$ cat src/rtl/cs42448_adc_rx.sv
// cs42448_adc_rx: I2S capture of the three CS42448 stereo ADC serial lines
// into six DATA_W-bit two's-complement parallel samples.
// SCLK/LRCK arrive already synchronous to sys_clk, so edges are detected
// with a single register stage and no synchroniser.
// Optional feature: define CS42448_ADC_HPF_EN to insert a per-channel DC
// blocker in front of the output registers (adds one cycle of latency).
module cs42448_adc_rx #(
  parameter int DATA_W    = 16,
  parameter int SLOT_W    = 32,
  parameter int HPF_SHIFT = 10
) (
  input  logic              sys_clk,
  input  logic              sys_rst,
  input  logic              init_done,
  input  logic              adc_sclk,
  input  logic              adc_lrck,
  input  logic              ADC_SDIN_CH0,
  input  logic              ADC_SDIN_CH1,
  input  logic              ADC_SDIN_CH2,
  output logic [DATA_W-1:0] adc_dout_l0,
  output logic [DATA_W-1:0] adc_dout_r0,
  output logic [DATA_W-1:0] adc_dout_l1,
  output logic [DATA_W-1:0] adc_dout_r1,
  output logic [DATA_W-1:0] adc_dout_l2,
  output logic [DATA_W-1:0] adc_dout_r2,
  output logic              adc_valid,
  output logic              frame_err
);

  localparam int NPAIR = 3;
  localparam int NCH   = 2 * NPAIR;
  localparam int CNT_W = $clog2(SLOT_W + 1);

  localparam logic [CNT_W-1:0] CNT_ONE  = CNT_W'(1);
  localparam logic [CNT_W-1:0] CNT_LAST = CNT_W'(DATA_W);
  localparam logic [CNT_W-1:0] CNT_FULL = CNT_W'(DATA_W + 1);
  localparam logic [CNT_W-1:0] CNT_MAX  = CNT_W'(SLOT_W);

  typedef enum logic [1:0] {
    IDLE  = 2'd0,
    SYNC  = 2'd1,
    CAP_L = 2'd2,
    CAP_R = 2'd3
  } state_t;

  state_t state_q, state_d;

  logic sclk_prev_q, lrck_prev_q;
  logic sclk_rise, lrck_fall, lrck_rise, lrck_edge;

  logic [CNT_W-1:0] cnt_q, cnt_d;
  logic             slot_short;

  logic [NPAIR-1:0][DATA_W-1:0] shift_q, shift_d;
  logic [NPAIR-1:0][DATA_W-1:0] lhold_q, lhold_d;
  logic                         bad_q, bad_d;
  logic                         frame_err_q, frame_err_d;
  logic                         commit;
  logic [NPAIR-1:0]             sdin;

  logic [NCH-1:0][DATA_W-1:0]   cap_vec;
  logic [NCH-1:0][DATA_W-1:0]   out_q, out_d;
  logic                         valid_q, valid_d;

  assign sdin = {ADC_SDIN_CH2, ADC_SDIN_CH1, ADC_SDIN_CH0};

  // Edge detection against the one-cycle-delayed copies of SCLK and LRCK.
  always_comb begin
    sclk_rise = adc_sclk & ~sclk_prev_q;
    lrck_fall = ~adc_lrck & lrck_prev_q;
    lrck_rise = adc_lrck & ~lrck_prev_q;
    lrck_edge = lrck_fall | lrck_rise;
  end

  // Frame FSM, bit counter, shift registers and slot-boundary bookkeeping.
  always_comb begin
    state_d     = state_q;
    cnt_d       = cnt_q;
    shift_d     = shift_q;
    lhold_d     = lhold_q;
    bad_d       = bad_q;
    frame_err_d = 1'b0;
    commit      = 1'b0;
    slot_short  = (cnt_q < CNT_FULL);

    if (!init_done) begin
      state_d = IDLE;
      cnt_d   = '0;
      shift_d = '0;
      lhold_d = '0;
      bad_d   = 1'b0;
    end else begin
      case (state_q)
        IDLE: begin
          state_d = SYNC;
        end
        SYNC: begin
          if (lrck_fall) begin
            state_d = CAP_L;
            cnt_d   = sclk_rise ? CNT_ONE : '0;
            shift_d = '0;
            bad_d   = 1'b0;
          end
        end
        CAP_L, CAP_R: begin
          if (lrck_edge) begin
            cnt_d   = sclk_rise ? CNT_ONE : '0;
            shift_d = '0;
            if (slot_short) begin
              frame_err_d = 1'b1;
            end
            if ((state_q == CAP_L) && lrck_rise) begin
              state_d = CAP_R;
              if (slot_short) begin
                bad_d = 1'b1;
              end else begin
                lhold_d = shift_q;
              end
            end else if ((state_q == CAP_R) && lrck_fall) begin
              state_d = CAP_L;
              commit  = !slot_short && !bad_q;
              bad_d   = 1'b0;
            end
          end else if (sclk_rise) begin
            if (cnt_q != CNT_MAX) begin
              cnt_d = cnt_q + CNT_ONE;
            end
            if ((cnt_q >= CNT_ONE) && (cnt_q <= CNT_LAST)) begin
              for (int p = 0; p < NPAIR; p++) begin
                shift_d[p] = {shift_q[p][DATA_W-2:0], sdin[p]};
              end
            end
          end
        end
        default: begin
          state_d = IDLE;
        end
      endcase
    end
  end

  // Interleave the captured slots into output-channel order (l0, r0, l1, ...).
  always_comb begin
    cap_vec = '0;
    for (int p = 0; p < NPAIR; p++) begin
      cap_vec[2*p]   = lhold_q[p];
      cap_vec[2*p+1] = shift_q[p];
    end
  end

  // Capture-side state registers with synchronous reset.
  always_ff @(posedge sys_clk) begin
    if (sys_rst) begin
      state_q     <= IDLE;
      sclk_prev_q <= 1'b0;
      lrck_prev_q <= 1'b0;
      cnt_q       <= '0;
      shift_q     <= '0;
      lhold_q     <= '0;
      bad_q       <= 1'b0;
      frame_err_q <= 1'b0;
    end else begin
      state_q     <= state_d;
      sclk_prev_q <= adc_sclk;
      lrck_prev_q <= adc_lrck;
      cnt_q       <= cnt_d;
      shift_q     <= shift_d;
      lhold_q     <= lhold_d;
      bad_q       <= bad_d;
      frame_err_q <= frame_err_d;
    end
  end

`ifdef CS42448_ADC_HPF_EN
  localparam int ACC_W  = DATA_W + HPF_SHIFT + 1;
  localparam int DIFF_W = ACC_W + 1;

  logic                       pend_q;
  logic [NCH-1:0][DATA_W-1:0] raw_q, raw_d;
  logic [NCH-1:0][ACC_W-1:0]  acc_q, acc_d;

  logic signed [DIFF_W-1:0]   x_ext, x_shl, acc_ext, diff, acc_sum, y_full;
  logic [DIFF_W-DATA_W:0]     y_top;
  logic [DATA_W-1:0]          y_sat;

  // Latch the committed raw samples so the filter runs one cycle later.
  always_comb begin
    raw_d = commit ? cap_vec : raw_q;
  end

  // DC blocker: leaky integrator tracks the mean, output is input minus mean.
  always_comb begin
    acc_d   = acc_q;
    out_d   = out_q;
    valid_d = pend_q;
    x_ext   = '0;
    x_shl   = '0;
    acc_ext = '0;
    diff    = '0;
    acc_sum = '0;
    y_full  = '0;
    y_top   = '0;
    y_sat   = '0;
    for (int i = 0; i < NCH; i++) begin
      x_ext   = {{(DIFF_W-DATA_W){raw_q[i][DATA_W-1]}}, raw_q[i]};
      x_shl   = x_ext <<< HPF_SHIFT;
      acc_ext = {acc_q[i][ACC_W-1], acc_q[i]};
      diff    = x_shl - acc_ext;
      acc_sum = acc_ext + (diff >>> HPF_SHIFT);
      y_full  = x_ext - (acc_sum >>> HPF_SHIFT);
      y_top   = y_full[DIFF_W-1:DATA_W-1];
      if ((&y_top) || (~|y_top)) begin
        y_sat = y_full[DATA_W-1:0];
      end else if (y_full[DIFF_W-1]) begin
        y_sat = {1'b1, {(DATA_W-1){1'b0}}};
      end else begin
        y_sat = {1'b0, {(DATA_W-1){1'b1}}};
      end
      if (pend_q) begin
        acc_d[i] = acc_sum[ACC_W-1:0];
        out_d[i] = y_sat;
      end
    end
  end

  // Filter pipeline and output registers.
  always_ff @(posedge sys_clk) begin
    if (sys_rst) begin
      pend_q  <= 1'b0;
      raw_q   <= '0;
      acc_q   <= '0;
      out_q   <= '0;
      valid_q <= 1'b0;
    end else begin
      pend_q  <= commit;
      raw_q   <= raw_d;
      acc_q   <= acc_d;
      out_q   <= out_d;
      valid_q <= valid_d;
    end
  end
`else
  // Raw path: all six outputs load together on a frame commit.
  always_comb begin
    out_d   = commit ? cap_vec : out_q;
    valid_d = commit;
  end

  // Output registers; they hold their value between commits.
  always_ff @(posedge sys_clk) begin
    if (sys_rst) begin
      out_q   <= '0;
      valid_q <= 1'b0;
    end else begin
      out_q   <= out_d;
      valid_q <= valid_d;
    end
  end
`endif

  assign adc_dout_l0 = out_q[0];
  assign adc_dout_r0 = out_q[1];
  assign adc_dout_l1 = out_q[2];
  assign adc_dout_r1 = out_q[3];
  assign adc_dout_l2 = out_q[4];
  assign adc_dout_r2 = out_q[5];
  assign adc_valid   = valid_q;
  assign frame_err   = frame_err_q;

endmodule

$ cat config.mk
export PLATFORM = ihp-sg13g2
export DESIGN_NAME = cs42448_adc_rx
export DESIGN_NICKNAME = d
export VERILOG_FILES = /design/src/rtl/cs42448_adc_rx.sv
export SDC_FILE = /design/constraint.sdc
export NUM_CORES = 1
export LEC_CHECK = 0
export BUFFER_PORTS_ARGS = -buffer_cell sg13g2_buf_2
export CAP_MARGIN = 40
export CORE_ASPECT_RATIO = 1.1
export CORE_UTILIZATION = 48
export CTS_BUF_LIST = sg13g2_buf_8
export DETAILED_ROUTE_END_ITERATION = 8
export PLACE_DENSITY = 0.7
export SLEW_MARGIN = 10
export SYNTH_ARGS = -nofsm -noshare
export SYNTH_HDL_FRONTEND = slang
export SYNTH_SLANG_ARGS = --single-unit
$ cat constraint.sdc
create_clock -name sys_clk -period 3.9 [get_ports sys_clk]
set_clock_uncertainty 0.2 [all_clocks]
set_input_delay 0.195 -clock sys_clk [delete_from_list [all_inputs] [get_ports sys_clk]]
set_output_delay 0.195 -clock sys_clk [all_outputs]
set_load 0.02 [all_outputs]
; ---- Word-level counts from Yosys, hierarchy flattened
; Index checks and enable logic that the tools add are counted.
[totals]
word_cells = 89
in_bits = 8
regBits = 205
output_inout_bits = 98
[op_classes]
magnitude_cmp = 3
bitwise_logic = 11
n_mux = 28
eq_ne = 11
add_sub_neg = 1
n_reduce_logical = 16
[op_table]
columns = op, n
row1 = 48-bit two-way mux, 4
row2 = 48-bit one-hot mux with 2 select lines, 1
row3 = 6-bit two-way mux, 4
row4 = 3-bit != test (second input constant), 5
row5 = 1-bit two-way mux, 12
row6 = 6-bit one-hot mux with 2 select lines, 1
row7 = 4-bit AND reduction, 3
row8 = 2-bit two-way mux, 4
row9 = 1-bit NOT, 7
row10 = 6-bit by 1-bit adder with 6-bit output (second input constant), 1
row11 = 6-bit by 1-bit greater-or-equal comparator with 1-bit output (second input constant), 1
row12 = 6-bit by 5-bit less-or-equal comparator with 1-bit output (second input constant), 1
row13 = 6-bit by 5-bit < comparator with 1-bit output (second input constant), 1
row14 = 6-bit != test (second input constant), 1
row15 = 2-bit one-hot mux with 3 select lines, 1
row16 = 5-bit AND reduction, 1
row17 = 2-bit equality test (second input constant), 2
row18 = 1-bit logical AND, 4
row19 = 2-bit != test (second input constant), 2
row20 = 2-bit OR reduction, 2
row21 = 4-bit OR reduction, 1
row22 = 1-bit bitwise AND, 3
row23 = 3-bit AND reduction, 1
row24 = 2-bit by 1-bit equality test with 1-bit output (second input constant), 1
row25 = other kinds (5), 6

; ---- Logic depth before layout (Yosys ltp)
; Gate-level depths: netlist (run 1).
[logic_depth]
ltp_word = 8
depth_mapped = 9
depth_no_buf = 5

; ---- Worst setup path before layout (run 1)
; No wires, ideal clock.
[synth_timing]
path_type = reg-to-reg
start = reg cnt_q[0]
end = reg shift_q (netlist bit cap_vec[49])
period_less_slack_ns = 1.460
setup_ns = 0.117
setup_slack_ns = 2.440
arrival_time_ns = 1.144
path_stages_with_launch = 9
path_cell_list = dfrbpq_1 > buf_4 > or4_1 > xnor2_1 > nor4_2 > buf_2 > buf_8 > and2_1 > a21o_1
[synth_via]
elab_chain_cells = 4
word_cells_on_any_way = 5
[synth_lines]
columns = element, line
row1 = from (decl), 51  ; logic [CNT_W-1:0] cnt_q, cnt_d;
row2 = from (signal assigned), 166  ; cnt_q <= cnt_d;
row3 = 6-bit by 1-bit greater-or-equal comparator with 1-bit output or 6-bit by 5-bit less-or-equal comparator with 1-bit output (tied branches), 128  ; if ((cnt_q >= CNT_ONE) && (cnt_q <= CNT_LAST)) begin
row4 = 1-bit logical AND (*), 128
row5 = 3-bit != test (no line) (*), n/a
row6 = 4-bit AND reduction (no line) (*), n/a
row7 = to (signal assigned), 167  ; shift_q <= shift_d;
row8 = to (decl), 54  ; logic [NPAIR-1:0][DATA_W-1:0] shift_q, shift_d;
; Every way passes the cells marked *; elsewhere a longest branch is shown, timed or not.
; A chain may end at the register's enable or synchronous reset.

; ---- Final worst setup path (run 1)
[layout_timing]
start = in sys_rst
end = reg shift_q (netlist bit cap_vec[49])
[layout_via]
elab_chain_cells = 1
[layout_lines]
columns = element, line
row1 = from (decl), 13  ; input logic sys_rst,
row2 = 2-bit OR reduction (no line), n/a
; No other way between the ends.

==> results of run 1 <==
[per-layer routing]
layer	GRT usage (%)	part of all wire, %	vias up
Metal5	0	0	-
Metal3	11.7	42	41
Metal4	0	0.79	0
Metal2	19.3	57	2801
Metal1	-	-	3559
[logic make-up (layout without fill, tap and decap cells)]
family	Yosys count	count (layout)	synth area share (%)
flip-flops	205	205	63.5
XOR/XNOR	2	2	0.184
buffers and inverters	72	234	4.12
other	1	205	0.0459
AND/OR/NAND/NOR	379	379	18.5
multiplexers	1	1	0.115
AO/OA/AOI/OAI	213	213	13.5
[cells in the final DEF (no fill, tap or decap), drive strengths merged, types with 2 or more instances in the layout]
cell	Yosys	layout
or2	2	2
buf	64	219
nand3	6	6
inv	8	8
xnor2	2	2
and2	50	50
dlygate4sd3	0	7
a22oi	2	2
a221oi	2	2
nor3	5	5
nor4	2	2
nand4	3	3
nand2	295	295
a21oi	154	154
nor2b	6	6
o21ai	4	4
a21o	51	51
tiehi	1	205
nand2b	3	3
dfrbpq	205	205
nor2	5	5
[metrics by stage]
step	area, um2	util (%)	hold slack (ns)
after global routing	19100	59.9	0.105
after global placement	18200	57.1	0.0777
after CTS	19100	59.9	0.0932
after detailed placement	18200	57.1	0.0847
final	19100	59.9	0.0928
after floorplan	17300	-	0.0733
[layout make-up]
class | count | share of cell area [%]
tie cells | 205 | 7.78
repair buffers | 192 | 8.62
flip-flops and latches | 205 | 52.5
multi-input cells | 595 | 26.7
clock buffers | 34 | 4.19
inverters | 8 | 0.228
[how the worst max path moves through the flow]
stage / startpoint / endpoint / slack, ns
final: sys_rst / cap_vec[49]$_SDFFE_PP0P_ / 1.69
after CTS: sys_rst / cap_vec[93]$_SDFFE_PP0P_ / 1.66
after global routing: adc_lrck / adc_dout_l0[1]$_SDFFE_PP0P_ / 1.45
after global placement: adc_lrck / cap_vec[60]$_SDFFE_PP0P_ / 1.83
after floorplan: cnt_q[0]$_SDFFE_PP0P_ / cap_vec[49]$_SDFFE_PP0P_ / 2.44
after detailed placement: adc_lrck / adc_dout_l0[1]$_SDFFE_PP0P_ / 1.76
[power by group through the flow]
stage                     registers (uW)  logic, uW  clock network (uW)
final                               2850       61.3                1150
after global routing                2840       71.1                1240
after CTS                           2840       58.4                1170
after detailed placement            2870       53.8                   0
after global placement              2870       53.5                   0
after floorplan                     2870       40.6                   0
[flip-flops by register name (all words and copies together), names as in the netlist]
signal       flops
adc_dout_r0     16
adc_dout_l2     16
adc_valid        1
cnt_q            6
adc_dout_r2     16
sclk_prev_q      1
bad_q            1
adc_dout_l1     16
frame_err        1
cap_vec         96
lrck_prev_q      1
adc_dout_r1     16
adc_dout_l0     16
state_q          2
[worst max-delay path: stages]
cell and delay (ns):
dlygate4sd3_1 0.36, buf_2 0.11, nand2b_1 0.19, buf_1 0.20, nor4_2 0.32, buf_1 0.22
buf_1 0.18, buf_1 0.19, and2_1 0.13, a21o_1 0.06
==> flow_summary.yaml, run 1 <==
cts:
  tritoncts.num_buffers: 31
  cts_resized: 0
  tritoncts: "done"
  root_buffer_selected_by_cts: "buf_8"
  clock-sinks: 205
  worst_setup_hold_path_clk_slew_ns: 0.03
  clk_path_buf_depth: 3
  clkLatencyLatePin_ns: 0.27
  ctsHtreeMaxLevel: 2
  post_cts.repair.setup_buffers: 0
  cts.hold.buffers_added: 7
finish:
  proportion_of_layout_cells_with_a_drive_suffix_above_1_pct: 11.5
  area.sequential_um2: 10000
  fin_nets: 1246
  multi_input_area_um2: 5110
  post_layout_nonfiller_instances: 1239
  areaGrowthSynthToFinish_pct: 21.0
  n_antenna_cell: 0
  n_fill_cell: 1713
sta:
  postLayoutSetupSlackWorst_ns: 1.69
  layout_worst_path_cycle_share_pct: 56.7
  unrepaired_setup_endpoints_after_global_routing: "no"
  period_minus_slack_ns: 2.21
  number_of_setup_violations_in_the_final_report: 0
  slew-limit-headroom_pct: 80.6
  fanout_violations: 0
  hold_viol_final: 0
  count_of_final_max_slew_check_failures: 0
  worst_pin_slew_ns: 0.487
  fmaxAchievable_mhz: 452
  tns_ns: 0
floorplanning:
  die-area_um2: 46900
  num_rows: 49
  dieHeight_um: 225
  placeableCoreArea_um2: 31900
  nWellTaps: 0
  num_io_pins: 106
  die_x_um: 208
  floorplan.initialDensity_pct: 49.5
yosys:
  synthMostInstantiatedCell: "nand2_1"
  ys_top_cells_by_count: "nand2_1 (295), dfrbpq_1 (205), a21oi_1 (153), a21o_1 (51), and2_1 (50)"
  yosysUniqueCellTypes: 28
  yosysTopAreaCell: "dfrbpq_1"
  synthesis.area_um2: 15800
  yosys_warnings: 1
  synthTopCellsByArea: "dfrbpq_1 (64%), nand2_1 (14%), a21oi_1 (8.8%)"
  ys_ff_latch: 205
  area_share_of_the_leading_cell_type_in_the_synthesized_netlist_pct: 63.5
  synth.yosys.seq_area_share_pct: 63.5
  synthCells: 873
  syn_avg_cell_area_um2: 18.1
  yosys_most_used_dff: "dfrbpq_1"
global_routing:
  track_usage_pct: 7.57
  grt_max_degree: 9
  overflow: 0
  grt_pass1_wl_um: 42800
  first_global_vias: 6669
  antenna_found_initial: 0
detailed_routing:
  wl_metal4_um: 211
  routed-via-count: 6401
  initial_drt_pass_iterations: 4
  wirelength_um: 26800
  initialDrtViolationCount: 243
  routed-wl-metal3_um: 11200
  antenna_left: 0
  drt_drc_violations_left: 0
  wl_per_cell_um: 21.6
  vias_per_cell: 5.17
  detail_route.wirelength.metal2_um: 15400
worst_setup_path:
  cp_data_arrival_time_ns: 2.17
  worstPathMaxFanout: 8
  critPathCaptureType: "flip-flop"
  worstReg2RegEnd: "adc_dout_l1[8]$_SDFFE_PP0P_"
  worst-setup-path-type: "in -> reg"
  worst_ep_required_time_ns: 3.85
  critPathLaunchType: "primary input"
  timing.reg2reg.worst_path_depth: 10
  r2r_setup_slack_ns: 1.74
  worstReg2RegStart: "cnt_q[0]$_SDFFE_PP0P_"
placed_design:
  placement.setup.worst_slack_ns: 1.76
  numPlacedInstances: 1198
  dp_hpwl_um: 20800
  number_of_buffers_inserted_by_port_buffering: 105
  routability_cong: 0.493
power:
  sw_share_pct: 13.7
  p_leak_uw: 0.876
  powerDensity_nw_per_um2: 212
  combinationalPowerShare_pct: 1.5
  clock_power_share_pct: 28.3
  p_int_uw: 3500
  portion_of_total_power_attributed_to_sequential_cells_pct: 70.2
  power_switching_uw: 555
  ir_worst_vdd_mv: 4.11
  power.total_uw: 4050
min_path:
  worst_hold_path.endpoint: "adc_dout_l0[4]$_SDFFE_PP0P_"
  holdCritStartpoint: "cap_vec[4]$_SDFFE_PP0P_"
  min_path_cells: 2
  worstHoldPathType: "reg -> reg"
flow_run:
  maxCapViolCount: 0
status:
  outcome: "complete, no violations"
(Power assumes the default switching activity.)
==> inputs of run 2 (changes only) <==
clock period = 2.2 ns   (was 3.9 ns; I/O delays follow)
==> run 2 against run 1 <==
First-iteration DRC count increased by 7.8%. Routed wire length increased by 3.3%. Hold slack worse by 0.078 ns. Non-clock buffer count rose by 12. Critical path depth shrank 1. Count of clock-buffer cells in the layout stayed put. Sequential power grew 77%. Critical path type unchanged. Largest power group unchanged. Highest routed layer unchanged.
==> flow_summary.yaml, run 2 (same netlist as run 1, synthesis figures left out) <==
status:
  outcome: "complete, no violations"
sta:
  hold-worst-slack_ns: 0.0144
  period_minus_slack_ns: 1.83
  unrepaired_setup_endpoints_after_global_routing: "no"
  worst_pin_slew_ns: 0.387
  fmaxAchievable_mhz: 546
  tns_ns: 0
  hold_viol_final: 0
  count_of_final_max_slew_check_failures: 0
  number_of_setup_violations_in_the_final_report: 0
  slew-limit-headroom_pct: 84.6
  fanout_violations: 0
  layout_worst_path_cycle_share_pct: 83.2
cts:
  clk_path_buf_depth: 3
  clkLatencyLatePin_ns: 0.27
  worst_setup_hold_path_clk_slew_ns: 0.04
  ctsHtreeMaxLevel: 2
  root_buffer_selected_by_cts: "buf_8"
  post_cts.repair.setup_buffers: 0
  cts_resized: 0
  tritoncts: "done"
  clock-sinks: 205
  tritoncts.num_buffers: 31
  cts.hold.buffers_added: 6
finish:
  fin_nets: 1258
  proportion_of_layout_cells_with_a_drive_suffix_above_1_pct: 12.5
  areaGrowthSynthToFinish_pct: 21.9
  commonest_non_fill_non_tap_cell_in_the_layout: "nand2_1"
  n_antenna_cell: 0
  max_reg_flops: 96
  highest_count_cells_in_the_layout_ignoring_fill_and_taps: "nand2_1 (295), dfrbpq_1 (205), tiehi (205)"
power:
  ir_worst_vdd_mv: 9.33
  powerDensity_nw_per_um2: 373
  p_int_uw: 6200
  clock_power_share_pct: 28.3
  p_leak_uw: 0.876
  combinationalPowerShare_pct: 1.6
  portion_of_total_power_attributed_to_sequential_cells_pct: 70.1
  power_switching_uw: 990
  sw_share_pct: 13.8
min_path:
  worstHoldPathType: "in -> reg"
detailed_routing:
  wl_per_cell_um: 22.1
  vias_per_cell: 5.18
  initial_drt_pass_iterations: 4
  routed-via-count: 6486
  drt_drc_violations_left: 0
  antenna_left: 0
  initialDrtViolationCount: 262
  wirelength_um: 27700
placed_design:
  dp_hpwl_um: 21400
  number_of_buffers_inserted_by_port_buffering: 105
  routability_cong: 0.488
floorplanning:
  num_io_pins: 106
  placeableCoreArea_um2: 31900
  nWellTaps: 0
  die-area_um2: 46900
  dieHeight_um: 225
  floorplan.initialDensity_pct: 49.5
  die_x_um: 208
  num_rows: 49
global_routing:
  grt_max_degree: 9
  first_global_vias: 6861
  antenna_found_initial: 0
  grt_pass1_wl_um: 44500
  overflow: 0
  track_usage_pct: 7.85
worst_setup_path:
  worst-setup-path-type: "in -> reg"
  worst_ep_required_time_ns: 2.14
  critPathCaptureType: "flip-flop"
  cp_data_arrival_time_ns: 1.78
  worstPathMaxFanout: 8
  critPathLaunchType: "primary input"
flow_run:
  maxCapViolCount: 0
run 2: changes by cell type in the layout (fill, tap and decap cells not counted):
cell           delta
buf_8             +2
dlygate4sd3_1     -1
buf_2            +10
buf_4             +2
buf_1             -1
run 2: layout make-up:
type                    count  area (um2)
clock buffers              34         802
tie cells                 205        1490
inverters                   8        43.5
fillers                  1675       12600
multi-input cells         595        5110
flip-flops and latches    205       10000
repair buffers            204        1790
run 2: routing by layer:
| layer | wire (um) | track usage [%] | vias up | part of all wire [%] |
|---|---|---|---|---|
| Metal1 | - | - | 3571 | - |
| Metal2 | 15900 | 20.2 | 2854 | 58 |
| Metal3 | 11500 | 11.9 | 61 | 41 |
| Metal4 | 270 | 0 | 0 | 0.98 |
| Metal5 | 0 | 0 | - | 0 |
run 2: final timing paths:
check                                             start                     endpoint  slack, ns  depth (start not counted)
worst max-delay path                           adc_lrck     cap_vec[16]$_SDFFE_PP0P_       0.37                          9
worst min-delay path                          init_done           bad_q$_SDFFE_PP0P_       0.01                          4
worst max register to register    cnt_q[0]$_SDFFE_PP0P_     cap_vec[16]$_SDFFE_PP0P_       0.37                          7
worst min register to register  cap_vec[4]$_SDFFE_PP0P_  adc_dout_l0[4]$_SDFFE_PP0P_       0.09                          2
run 2: power groups by stage:
stage | sequential [uW] | combinational [uW] | clock, uW
2_1_floorplan | 5100 | 71.9 | 0
3_3_place_gp | 5100 | 98.9 | 0
3_5_place_dp | 5100 | 99.0 | 0
4_1_cts | 5040 | 106 | 2070
5_1_grt | 5040 | 130 | 2200
6_report | 5040 | 112 | 2040
run 2: through the flow:
step	utilization, %	cells	setup WS, ns	cell area, um2	power, uW
2_1_floorplan	-	1077	0.740	17300	5170
3_3_place_gp	57.6	1211	0.450	18400	5190
3_5_place_dp	57.6	1211	0.366	18400	5190
4_1_cts	60.4	1251	0.335	19300	7210
5_1_grt	60.4	1251	0.238	19300	7370
6_report	60.4	1251	0.369	19300	7190
run 2: worst max-delay path, stage by stage:
cell	delay (ns)
dlygate4sd3_1	0.36
buf_2	0.10
xnor2_1	0.16
nand3_1	0.18
nor4_2	0.34
buf_2	0.21
buf_2	0.13
and2_1	0.11
a21o_1	0.07
==> inputs of run 3 (changes only) <==
clock period = 1.8 ns   (was 2.2 ns; I/O delays follow)
==> run 3 against run 2 <==
Combinational power increased by 22%. Worst setup slack got worse by 0.26 ns. Critical endpoint is now adc_dout_l2[7]$_SDFFE_PP0P_. Sequential power increased by 22%. Clock power increased by 22%.
==> flow_summary.yaml, run 3 (same netlist as run 1, synthesis figures left out) <==
status:
  outcome: "complete, no violations"
placed_design:
  number_of_buffers_inserted_by_port_buffering: 105
  routability_cong: 0.491
  dp_hpwl_um: 21400
finish:
  proportion_of_layout_cells_with_a_drive_suffix_above_1_pct: 13.0
  areaGrowthSynthToFinish_pct: 22.9
  max_reg_flops: 96
  n_fill_cell: 1675
  fin_nets: 1273
  multi_input_area_um2: 5110
  area.sequential_um2: 10000
  n_antenna_cell: 0
  utilization_pct: 60.9
  commonest_non_fill_non_tap_cell_in_the_layout: "nand2_1"
  highest_count_cells_in_the_layout_ignoring_fill_and_taps: "nand2_1 (295), dfrbpq_1 (205), tiehi (205)"
sta:
  fanout_violations: 0
  unrepaired_setup_endpoints_after_global_routing: "no"
  tns_ns: 0
  slew-limit-headroom_pct: 89.8
  period_minus_slack_ns: 1.70
  layout_worst_path_cycle_share_pct: 94.2
  hold_viol_final: 0
  count_of_final_max_slew_check_failures: 0
  fmaxAchievable_mhz: 590
  number_of_setup_violations_in_the_final_report: 0
  worst_pin_slew_ns: 0.255
detailed_routing:
  vias_per_cell: 5.13
  routed-via-count: 6500
  wl_per_cell_um: 21.8
  detail_route.wirelength.metal2_um: 15900
  routed-wl-metal3_um: 11500
  wirelength_um: 27600
  initial_drt_pass_iterations: 4
  wl_metal4_um: 320
  initialDrtViolationCount: 301
  drt_drc_violations_left: 0
  antenna_left: 0
global_routing:
  overflow: 0
  antenna_found_initial: 0
  first_global_vias: 6907
  grt_pass1_wl_um: 44500
  grt_max_degree: 9
  track_usage_pct: 7.92
floorplanning:
  nWellTaps: 0
  num_io_pins: 106
  dieHeight_um: 225
  die_x_um: 208
  floorplan.initialDensity_pct: 49.5
  die-area_um2: 46900
  num_rows: 49
  placeableCoreArea_um2: 31900
min_path:
  holdCritStartpoint: "init_done"
  worst_hold_path.endpoint: "cnt_q[1]$_SDFFE_PP0P_"
  min_path_cells: 4
  worstHoldPathType: "in -> reg"
worst_setup_path:
  worst_ep_required_time_ns: 1.73
  critPathCaptureType: "flip-flop"
  path_delay_family: "simple AND/OR/NAND/NOR gates"
  worst-setup-path-type: "reg -> reg"
  cp_data_arrival_time_ns: 1.62
  timing.critical_path.buf_inv: 3
  worstReg2RegStart: "cnt_q[0]$_SDFFE_PP0P_"
  r2r_setup_slack_ns: 0.10
  critPathMaxStageDelay_ns: 0.27
  slowest_stage: "or4_1"
  critPathLaunchType: "flip-flop"
  critical-path-top-cell-by-count: "buf_2"
  timing.reg2reg.worst_path_depth: 8
  worstReg2RegEnd: "adc_dout_l2[7]$_SDFFE_PP0P_"
  worstPathMaxFanout: 8
  cp_cell_sequence: "or4_1 > a21oi_2 > or3_1 > buf_8 > buf_2 > buf_2 > nand2_1 > a21oi_1"
power:
  clock_power_share_pct: 28.3
  combinationalPowerShare_pct: 1.6
  powerDensity_nw_per_um2: 452
  ir_worst_vdd_mv: 10.7
  portion_of_total_power_attributed_to_sequential_cells_pct: 70.1
  power_switching_uw: 1210
  p_int_uw: 7580
  sw_share_pct: 13.7
  p_leak_uw: 0.866
cts:
  root_buffer_selected_by_cts: "buf_8"
  tritoncts: "done"
  clkLatencyLatePin_ns: 0.27
  post_cts.repair.setup_buffers: 0
  ctsHtreeMaxLevel: 2
  clock-sinks: 205
  worst_setup_hold_path_clk_slew_ns: 0.03
  clk_path_buf_depth: 3
  tritoncts.num_buffers: 31
flow_run:
  maxCapViolCount: 0
-- run 3: cell type report --
type                    instances  share of cell area, %
flip-flops and latches        205                   51.7
multi-input cells             595                   26.3
repair buffers                219                   9.97
tie cells                     205                   7.66
clock buffers                  34                   4.13
inverters                       8                  0.224
-- run 3: tightest hold or removal path: cells and delay by family --
kind	cells	cell delay [ns]
buffers and inverters	2	0.24
AND/OR/NAND/NOR	1	0.07
AO/OA/AOI/OAI	1	0.06
-- run 3: worst max-delay path by stage --
stage                                from                     endpoint  slack, ns  cells after the start
floorplan           cnt_q[0]$_SDFFE_PP0P_     cap_vec[49]$_SDFFE_PP0P_       0.34                      8
global placement    cnt_q[0]$_SDFFE_PP0P_  adc_dout_r0[7]$_SDFFE_PP0P_       0.16                      7
detailed placement  cnt_q[0]$_SDFFE_PP0P_  adc_dout_l2[7]$_SDFFE_PP0P_     -0.008                      8
CTS                 cnt_q[0]$_SDFFE_PP0P_  adc_dout_r2[1]$_SDFFE_PP0P_       0.01                      8
global route        cnt_q[0]$_SDFFE_PP0P_  adc_dout_r0[8]$_SDFFE_PP0P_      0.004                      8
finish              cnt_q[0]$_SDFFE_PP0P_  adc_dout_l2[7]$_SDFFE_PP0P_       0.10                      8
-- run 3: metrics by stage --
step / instance area, um2 / instances / worst slack (ns) / total power (uW) / hold slack, ns
after floorplan: 17300 / 1077 / 0.340 / 6320 / -0.0199
after global routing: 19400 / 1266 / 0.00409 / 9020 / 0.0295
final: 19400 / 1266 / 0.104 / 8790 / 0.0344
after CTS: 19400 / 1266 / 0.0136 / 8830 / 0.00836
after global placement: 18500 / 1224 / 0.165 / 6350 / 0.0547
after detailed placement: 18500 / 1226 / -0.00770 / 6350 / 0.0603
-- run 3: power by group through the flow --
stage | registers [uW] | clock network (uW) | logic (uW)
after CTS | 6160 | 2540 | 130
after global placement | 6230 | 0 | 121
after detailed placement | 6230 | 0 | 121
final | 6160 | 2490 | 137
after global routing | 6160 | 2700 | 160
after floorplan | 6230 | 0 | 87.9
-- run 3: repair_timing --
item | 4_1_cts | 5_1_grt
pin swaps | 0 | 1
setup endpoints to repair | 2 | 37
hold endpoints to repair | 14 | 0
hold buffers | 6 | 0
gates resized for setup | 1 | 5
-- run 3: routing by layer --
| metal | global-route usage [%] | share of wire [%] | vias up |
|---|---|---|---|
| Metal5 | 0 | 0 | - |
| Metal4 | 0 | 1.2 | 0 |
| Metal3 | 11.8 | 41 | 57 |
| Metal2 | 20.7 | 57 | 2828 |
| Metal1 | - | - | 3615 |
